<file path="src/rtl/segment_scan.sv">
// Time-multiplexed driver for NUM_DIGITS hex 7-segment digits on a shared segment bus,
// with blanking, leading-zero suppression, PWM brightness, blink and frame-synchronous loading.
module segment_scan #(
   parameter int NUM_DIGITS   = 8,
   parameter int PRESCALE     = 8,
   parameter int BRIGHT_W     = 3,
   parameter int BLINK_FRAMES = 64
) (
   input  logic                      clk,
   input  logic                      rst,
   input  logic                      load,
   input  logic [4*NUM_DIGITS-1:0]   nums,
   input  logic [NUM_DIGITS-1:0]     dp,
   input  logic [NUM_DIGITS-1:0]     blank,
   input  logic                      lz_en,
   input  logic [BRIGHT_W-1:0]       brightness,
   input  logic [NUM_DIGITS-1:0]     blink_mask,
   output logic [NUM_DIGITS-1:0]     DIG,
   output logic [7:0]                Y,
   output logic                      frame_done,
   output logic                      pending
);

   localparam int PW = (PRESCALE > 1) ? $clog2(PRESCALE) : 1;
   localparam int IW = $clog2(NUM_DIGITS);
   localparam int FW = (BLINK_FRAMES > 1) ? $clog2(BLINK_FRAMES) : 1;
   localparam int MW = PW + BRIGHT_W + 2;
   localparam logic [PW-1:0] PRE_LAST = PW'(PRESCALE - 1);
   localparam logic [IW-1:0] IDX_LAST = IW'(NUM_DIGITS - 1);
   localparam logic [FW-1:0] FRM_LAST = FW'(BLINK_FRAMES - 1);

   function automatic logic [6:0] seg_decode(input logic [3:0] v);
      case (v)
         4'h0: seg_decode = 7'h3F;
         4'h1: seg_decode = 7'h06;
         4'h2: seg_decode = 7'h5B;
         4'h3: seg_decode = 7'h4F;
         4'h4: seg_decode = 7'h66;
         4'h5: seg_decode = 7'h6D;
         4'h6: seg_decode = 7'h7D;
         4'h7: seg_decode = 7'h07;
         4'h8: seg_decode = 7'h7F;
         4'h9: seg_decode = 7'h6F;
         4'hA: seg_decode = 7'h77;
         4'hB: seg_decode = 7'h7C;
         4'hC: seg_decode = 7'h39;
         4'hD: seg_decode = 7'h5E;
         4'hE: seg_decode = 7'h79;
         4'hF: seg_decode = 7'h71;
      endcase
   endfunction

   logic [PW-1:0]           pre_cnt_q, pre_cnt_d;
   logic [IW-1:0]           idx_q, idx_d;
   logic [FW-1:0]           frame_cnt_q, frame_cnt_d;
   logic                    blink_q, blink_d;
   logic                    pending_q, pending_d;
   logic [4*NUM_DIGITS-1:0] pend_nums_q, pend_nums_d;
   logic [NUM_DIGITS-1:0]   pend_dp_q, pend_dp_d;
   logic [NUM_DIGITS-1:0]   pend_blank_q, pend_blank_d;
   logic [4*NUM_DIGITS-1:0] sh_nums_q, sh_nums_d;
   logic [NUM_DIGITS-1:0]   sh_dp_q, sh_dp_d;
   logic [NUM_DIGITS-1:0]   sh_blank_q, sh_blank_d;
   logic [NUM_DIGITS-1:0]   dig_q, dig_d;
   logic [7:0]              y_q, y_d;
   logic                    frame_done_q, frame_done_d;

   logic                    slot_tick;
   logic                    boundary;
   logic                    all_zero;
   logic [NUM_DIGITS-1:0]   lz_dark;
   logic [3:0]              cur_val;
   logic [MW-1:0]           pwm_lhs, pwm_rhs;
   logic                    pwm_on;
   logic                    dark;

   always_comb begin
      slot_tick   = (pre_cnt_q == PRE_LAST);
      boundary    = slot_tick && (idx_q == IDX_LAST);
      pre_cnt_d   = slot_tick ? '0 : pre_cnt_q + 1'b1;
      idx_d       = idx_q;
      frame_cnt_d = frame_cnt_q;
      blink_d     = blink_q;
      if (slot_tick) begin
         idx_d = (idx_q == IDX_LAST) ? '0 : idx_q + 1'b1;
      end
      if (boundary) begin
         if (frame_cnt_q == FRM_LAST) begin
            frame_cnt_d = '0;
            blink_d     = ~blink_q;
         end else begin
            frame_cnt_d = frame_cnt_q + 1'b1;
         end
      end
      frame_done_d = boundary;
   end

   // Shadow only changes on the frame boundary, so a frame always shows one coherent data set;
   // a load on the boundary itself bypasses the pending buffer.
   always_comb begin
      pending_d    = pending_q;
      pend_nums_d  = pend_nums_q;
      pend_dp_d    = pend_dp_q;
      pend_blank_d = pend_blank_q;
      sh_nums_d    = sh_nums_q;
      sh_dp_d      = sh_dp_q;
      sh_blank_d   = sh_blank_q;
      if (boundary) begin
         if (load) begin
            sh_nums_d  = nums;
            sh_dp_d    = dp;
            sh_blank_d = blank;
         end else if (pending_q) begin
            sh_nums_d  = pend_nums_q;
            sh_dp_d    = pend_dp_q;
            sh_blank_d = pend_blank_q;
         end
         pending_d = 1'b0;
      end else if (load) begin
         pend_nums_d  = nums;
         pend_dp_d    = dp;
         pend_blank_d = blank;
         pending_d    = 1'b1;
      end
   end

   always_comb begin
      lz_dark  = '0;
      all_zero = 1'b1;
      for (int k = NUM_DIGITS - 1; k >= 1; k--) begin
         all_zero   = all_zero & (sh_nums_q[4*k +: 4] == 4'h0);
         lz_dark[k] = all_zero;
      end
   end

   // PWM compare widened so pre_cnt*2^BRIGHT_W and (brightness+1)*PRESCALE never truncate.
   always_comb begin
      cur_val = sh_nums_q[{idx_q, 2'b00} +: 4];
      pwm_lhs = MW'(pre_cnt_q) << BRIGHT_W;
      pwm_rhs = (MW'(brightness) + MW'(1)) * MW'(PRESCALE);
      pwm_on  = (pwm_lhs < pwm_rhs);
      dark    = sh_blank_q[idx_q] | (blink_q & blink_mask[idx_q]) | (lz_en & lz_dark[idx_q]);
      dig_d   = '1;
      y_d     = '0;
      if (pwm_on && !dark) begin
         dig_d = ~(NUM_DIGITS'(1) << idx_q);
         y_d   = {sh_dp_q[idx_q], seg_decode(cur_val)};
      end
   end

   always_ff @(posedge clk or negedge rst) begin
      if (!rst) begin
         pre_cnt_q    <= '0;
         idx_q        <= '0;
         frame_cnt_q  <= '0;
         blink_q      <= 1'b0;
         pending_q    <= 1'b0;
         sh_nums_q    <= '0;
         sh_dp_q      <= '0;
         sh_blank_q   <= '1;
         dig_q        <= '1;
         y_q          <= '0;
         frame_done_q <= 1'b0;
      end else begin
         pre_cnt_q    <= pre_cnt_d;
         idx_q        <= idx_d;
         frame_cnt_q  <= frame_cnt_d;
         blink_q      <= blink_d;
         pending_q    <= pending_d;
         sh_nums_q    <= sh_nums_d;
         sh_dp_q      <= sh_dp_d;
         sh_blank_q   <= sh_blank_d;
         dig_q        <= dig_d;
         y_q          <= y_d;
         frame_done_q <= frame_done_d;
      end
   end

   // Pending data is only meaningful while pending_q is set, so it needs no reset.
   always_ff @(posedge clk) begin
      pend_nums_q  <= pend_nums_d;
      pend_dp_q    <= pend_dp_d;
      pend_blank_q <= pend_blank_d;
   end

   assign DIG        = dig_q;
   assign Y          = y_q;
   assign frame_done = frame_done_q;
   assign pending    = pending_q;

endmodule

</file>
<file path="config.mk">
export PLATFORM = asap7
export DESIGN_NAME = segment_scan
export DESIGN_NICKNAME = d
export VERILOG_FILES = /design/src/rtl/segment_scan.sv
export SDC_FILE = /design/constraint.sdc
export NUM_CORES = 1
export LEC_CHECK = 0
export ABC_AREA = 1
export BUFFER_PORTS_ARGS = -buffer_cell BUFx2_ASAP7_75t_R
export CORE_ASPECT_RATIO = 1.25
export CORE_MARGIN = 2
export CORE_UTILIZATION = 50
export CORNER = WC
export CTS_CLUSTER_DIAMETER = 10
export DETAILED_ROUTE_END_ITERATION = 12
export HOLD_SLACK_MARGIN = 2.0
export PLACE_DENSITY = 0.72
export SLEW_MARGIN = 20
export SYNTH_ARGS = -nofsm -noshare
export SYNTH_HDL_FRONTEND = slang
export SYNTH_SLANG_ARGS = --single-unit
</file>
<file path="constraint.sdc">
# times in ps, capacitances in fF
create_clock -name clk -period 520 [get_ports clk]
set_clock_uncertainty 5 [all_clocks]
set_input_delay 52 -clock clk [delete_from_list [all_inputs] [get_ports clk]]
set_output_delay 52 -clock clk [all_outputs]
set_load 3 [all_outputs]
</file>
==> metrics.txt, run 1 <==
status complete, no violations; average size of a mapped cell 0.137 um2; height of the die 19.9 um; routed wl M4 132 um; RSZ-0062 raised after global routing no; # DRC 0; Iter 0 DRT Violations 172; # H-tree levels 4; clock network power share 43.0%; NumNets Final 1065; Seq/Total Area, Yosys 43.7%; GRT overflow 0; share of the synthesized area in the top cell type 29.8%; routed vias/inst 6.07; Layout Utilization 62.4%; Num CTS Buffers 17; Crit. End Element flip-flop; global-route wire length before repair 3.05 mm; VDD IR-drop max 1960 uV; die width 16.7 um; Tot GR Track Use 6.96%; final hold viol count 0; path type of the worst setup path reg2reg; fin. max-slew vios 0; Cells after Synth 735; headroom to the max-slew limit 28.7%; Max Cap Violations 0; Tcrit/Tclk final 93.9%; CTS tree done; Detailed Place HPWL 1.33 mm; die area 331 um2; setup violators final 0; Comb power frac 15.6%; Vias 6866; pwr dens 4460 mW/mm2; Site Rows 58; Int Power 406 uW; Switching Fraction 25.8%; # port buffers 80; ys flop type DFFASRHQNx1; number of global-route vias before repair 6438; Post-DRT Antenna Nets 0; Flop pwr share 41.4%; core area 198 um2; Period minus WS final 488 ps; RD Place Congestion 0.551; initial core utilization 50.9%; clock latency on the worst-skew pair 125 ps; share of layout cells above drive strength 1 29.3%; Syn. warnings 1; clock root buffer BUFx4; #FFs+latches synth 127; WL M3 916 um; worst-path fanout max 13; ranking of synthesized cells by area DFFASRHQNx1 (30%), NOR2x1 (16%), DFFHQNx1 (14%); net load switching power 142 uW; Yosys cell types 33; Hold WC Path Type in2reg; measured slew at the worst slew-check pin 228 ps; fmax 2050 MHz; FFs w/ async S/R, synth 62.2%; clock buffer depth 2; M2 wire length 695 um; Yosys top cell by area DFFASRHQNx1; worst path arrival time 595 ps; antenna cells 0; Synth Cell Area 101 um2; clock slew at the register clock pins of the worst setup and hold paths 22 ps; Leak Pwr 1290 nW; TritonCTS Sinks 127; WP data required 627 ps; wire length per cell 1.63 um; DRT Wirelength 1.84 mm; TNS Setup 0 ps; CP startpoint kind flip-flop; largest net degree at the start of global routing 72; IO Count 81; Layout area overhead 22.6%; Pre-antenna DRT Iters 3
-- cell usage after synthesis, types with 9 or more instances --
master,number
DFFASRHQNx1,79
BUFx3,9
NOR2x1,182
NAND2x1,29
DFFHQNx1,48
AND2x2,10
AOI21x1,31
OAI21x1,25
BUFx2,12
AO21x1,153
NAND2x2,12
INVx1,67
-- cell families after synthesis --
group	Yosys count	synth area share [%]
flip-flops	127	43.7
AO/OA/AOI/OAI	224	22.0
XOR/XNOR	9	1.43
AND/OR/NAND/NOR	259	24.1
other	1	0.0435
buffers and inverters	115	8.79
-- stage by stage --
stage	std cells	total power, mW	instance area [um2]	setup slack (ps)	hold slack [ps]
after floorplan	813	0.290	104	61.2	4.16
after global placement	996	0.307	111	17.5	87.1
after detailed placement	996	0.307	111	11.8	87.5
after CTS	1128	0.551	123	8.14	5.52
after global routing	1131	0.566	123	3.46	2.63
final	1131	0.550	123	31.6	6.79
-- cells in the final DEF (no fill, tap or decap), types with 17 or more instances in the layout --
master	count
TIEHIx1	79
AOI21x1	31
OAI21x1	25
NAND2x1	29
NOR2x1	182
DFFHQNx1	48
DFFASRHQNx1	79
AO21x1	153
BUFx10	17
BUFx2	198
INVx1	67
-- power by group through the flow --
stage	Sequential, mW	Combinational [mW]	Clock [mW]
final	0.228	0.0859	0.236
after global routing	0.228	0.0912	0.247
after CTS	0.228	0.0854	0.238
after detailed placement	0.232	0.0751	0
after global placement	0.232	0.0748	0
after floorplan	0.230	0.0593	0
-- path summary, 6_finish.rpt --
kind | start | end | slack, ps | cells after the start
setup / recovery | idx_q[0]$_DFFE_PN0P_ | sh_dp_q[6]$_DFFE_PN0P_ | 32 | 9
hold / removal | load | pending$_DFFE_PN0P_ | 7 | 3
setup reg to reg | idx_q[0]$_DFFE_PN0P_ | sh_dp_q[6]$_DFFE_PN0P_ | 32 | 9
hold reg to reg | frame_cnt_q[5]$_DFFE_PN0P_ | frame_cnt_q[5]$_DFFE_PN0P_ | 95 | 3
max in group asynchronous | rst | sh_dp_q[7]$_DFFE_PN0P_ | 326 | 5
min in group asynchronous | rst | DIG[1]$_DFF_PN1_ | 15 | 4
-- metal layers --
metal	global-route usage [%]	up-vias	share of wire, %
M7	0	-	0
M1	-	2813	-
M6	0	0	0
M3	14.3	275	50
M5	2.76	2	5.3
M2	14.7	3715	38
M4	2.15	61	7.2
-- layout make-up --
type	count	area (um2)
flip-flops and latches	127	43.9
clock inverters	4	0.292
clock buffers	28	4.86
repair buffers	212	16.3
multi-input cells	492	47.8
fillers	1065	74.5
well taps	116	3.38
inverters	73	3.38
tie cells	79	3.46
-- worst max-delay path: stages (launching register included) --
cell and delay, ps:
DFFASRHQNx1 98, BUFx6f 47, NOR2x2 30, AND2x4 41
AND2x4 38, INVx3 19, NOR2x2 54, BUFx2 76
NOR2x1 28, AO21x1 36
-- registers in the layout, indices dropped and copies added (netlist names) --
signal        flops
blink_q           1
pend_dp_q         8
pend_blank_q      8
frame_cnt_q       6
sh_blank_q        8
DIG               8
pend_nums_q      32
sh_dp_q           8
frame_done        1
Y                 8
idx_q             3
sh_nums_q        32
pre_cnt_q         3
pending           1
-- what timing repair did --
item,4_1_cts,5_1_grt
hold buffers,100,1
setup endpoints to repair,0,6
endpoints found under the hold margin,143,1
resized for setup,0,2
setup buffers,0,2
(Power assumes the default switching activity.)
==> inputs of run 2 (changes only) <==
==> constraint.sdc (replaced) <==
# times in ps, capacitances in fF
create_clock -name clk -period 520 [get_ports clk]
set_clock_uncertainty 5 [all_clocks]
set_input_delay 26 -clock clk [delete_from_list [all_inputs] [get_ports clk]]
set_output_delay 26 -clock clk [all_outputs]
set_load 3 [all_outputs]
==> metrics.txt, run 2 (synthesis results as in run 1) <==
GRT overflow 0; TritonCTS Sinks 127; clock slew at the register clock pins of the worst setup and hold paths 21 ps; antenna cells 0; height of the die 19.9 um; Vias 7111; Top Family by Delay on Critical Path simple AND/OR/NAND/NOR gates; Tot GR Track Use 7.02%; Detailed Place HPWL 1.34 mm; final hold viol count 0; die area 331 um2; most common cell after layout, fill and taps aside BUFx2; Comb power frac 17.1%; Crit. End Element flip-flop; routed wl M4 117 um; clock latency on the worst-skew pair 125 ps; setup violators final 0; global-route wire length before repair 3.11 mm; # DRC 0; clock buffer depth 2; clock root buffer BUFx4; net load switching power 144 uW; initial core utilization 50.9%; Period minus WS final 504 ps; R2R cell count 10; Design Area, Final 127 um2; dpl cell area 111 um2; # port buffers 80; Critical Path Max Stage Delay 93 ps; fin. max-slew vios 0; Layout area overhead 25.8%; Tcrit/Tclk final 96.9%; worst-path fanout max 21; Switching Fraction 26.3%; IO Count 81; NumNets Final 1111; FF-to-FF setup slack 16 ps; reg-to-reg startpoint idx_q[0]$_DFFE_PN0P_; Iter 0 DRT Violations 192; M2 wire length 710 um; # H-tree levels 4; RSZ-0062 raised after global routing no; DRT Wirelength 1.87 mm; Int Power 404 uW; VDD IR-drop max 1860 uV; status complete, no violations; number of global-route vias before repair 6698; Leak Pwr 1340 nW; core area 198 um2; pwr dens 4340 mW/mm2; Flop pwr share 41.4%; wire length per cell 1.59 um; number of buffer and inverter stages on the critical path 4; Top Registers pend_nums_q (32), sh_nums_q (32); measured slew at the worst slew-check pin 216 ps; CTS tree done; routed vias/inst 6.04; Site Rows 58; share of layout cells above drive strength 1 32.3%; WL M3 943 um; Num CTS Buffers 17; Pre-antenna DRT Iters 4; commonest cells after routing, fill and taps aside BUFx2 (245), NOR2x1 (182), AO21x1 (153); worst path arrival time 614 ps; capturing point of the worst reg2reg path pend_blank_q[0]$_DFFE_PP_; CP startpoint kind flip-flop; clock network power share 41.5%; largest net degree at the start of global routing 72; Final Power 550 uW; critical path's most frequent cell AND2x4; die width 16.7 um; TNS Setup 0 ps; path type of the worst setup path reg2reg; CP Cell Sequence BUFx6f -> NOR2x2 -> AND2x4 -> AND2x4 -> INVx3 -> AND2x4 -> BUFx2 -> NOR2x1 -> AO21x1 -> BUFx2; Fillers 1080; final hold slack 6.60 ps; headroom to the max-slew limit 32.4%; Max Cap Violations 0; fmax 1980 MHz; Hold WC Path Type in2async; RD Place Congestion 0.551; Post-DRT Antenna Nets 0; WP data required 631 ps; slowest cell on the critical path DFFASRHQNx1
## run 2: cell type report
cell class | instances | area, um2 | share of cell area [%]
tie cells | 79 | 3.46 | 2.73
inverters | 73 | 3.38 | 2.67
repair buffers | 258 | 19.7 | 15.6
clock buffers | 28 | 4.65 | 3.67
multi-input cells | 492 | 47.8 | 37.8
flip-flops and latches | 127 | 43.9 | 34.7
well taps | 116 | 3.38 | 2.67
clock inverters | 4 | 0.292 | 0.230
## run 2: how the worst max path moves through the flow
stage          slack, ps  depth (start not counted)                   endpoint                  from
2_1_floorplan         61                         10           DIG[1]$_DFF_PN1_  idx_q[1]$_DFFE_PN0P_
3_3_place_gp          17                          9             Y[0]$_DFF_PN0_  idx_q[1]$_DFFE_PN0P_
3_5_place_dp          13                          9             Y[0]$_DFF_PN0_  idx_q[1]$_DFFE_PN0P_
5_1_grt                1                         10  pend_nums_q[10]$_DFFE_PP_  idx_q[0]$_DFFE_PN0P_
6_report              16                         10  pend_blank_q[0]$_DFFE_PP_  idx_q[0]$_DFFE_PN0P_
4_1_cts               12                          9             Y[0]$_DFF_PN0_  idx_q[1]$_DFFE_PN0P_
## run 2: worst min-delay path, delay by kind of cell
kind	cells	cell delay, ps
buffers and inverters	5	151
## run 2: metrics by stage
step | util (%) | worst slack [ps] | cells
after floorplan | - | 61.2 | 813
after global placement | 55.9 | 17.2 | 995
after detailed placement | 55.9 | 13.1 | 995
after CTS | 64.0 | 12.4 | 1177
after global routing | 64.0 | 1.23 | 1177
final | 64.0 | 16.1 | 1177
## run 2: power by group through the flow
stage               registers, mW  logic [mW]  clock network, mW
detailed placement          0.232      0.0751                  0
CTS                         0.228      0.0935              0.231
floorplan                   0.230      0.0593                  0
finish                      0.228      0.0938              0.228
global route                0.229      0.0994              0.239
global placement            0.232      0.0746                  0
## run 2: routing by layer
layer  track usage (%)  vias up  share of wire (%)
M7                   0        -                  0
M6                   0        0                  0
M5                2.70        0                5.1
M4                2.12       73                6.3
M3                14.5      275                 51
M2                14.9     3858                 38
M1                   -     2905                  -
## run 2: what timing repair did
item / 4_1_cts / 5_1_grt
hold buffers: 150 / 0
setup buffers: 0 / 0
setup endpoints to repair: 0 / 4
endpoints found under the hold margin: 144 / 0
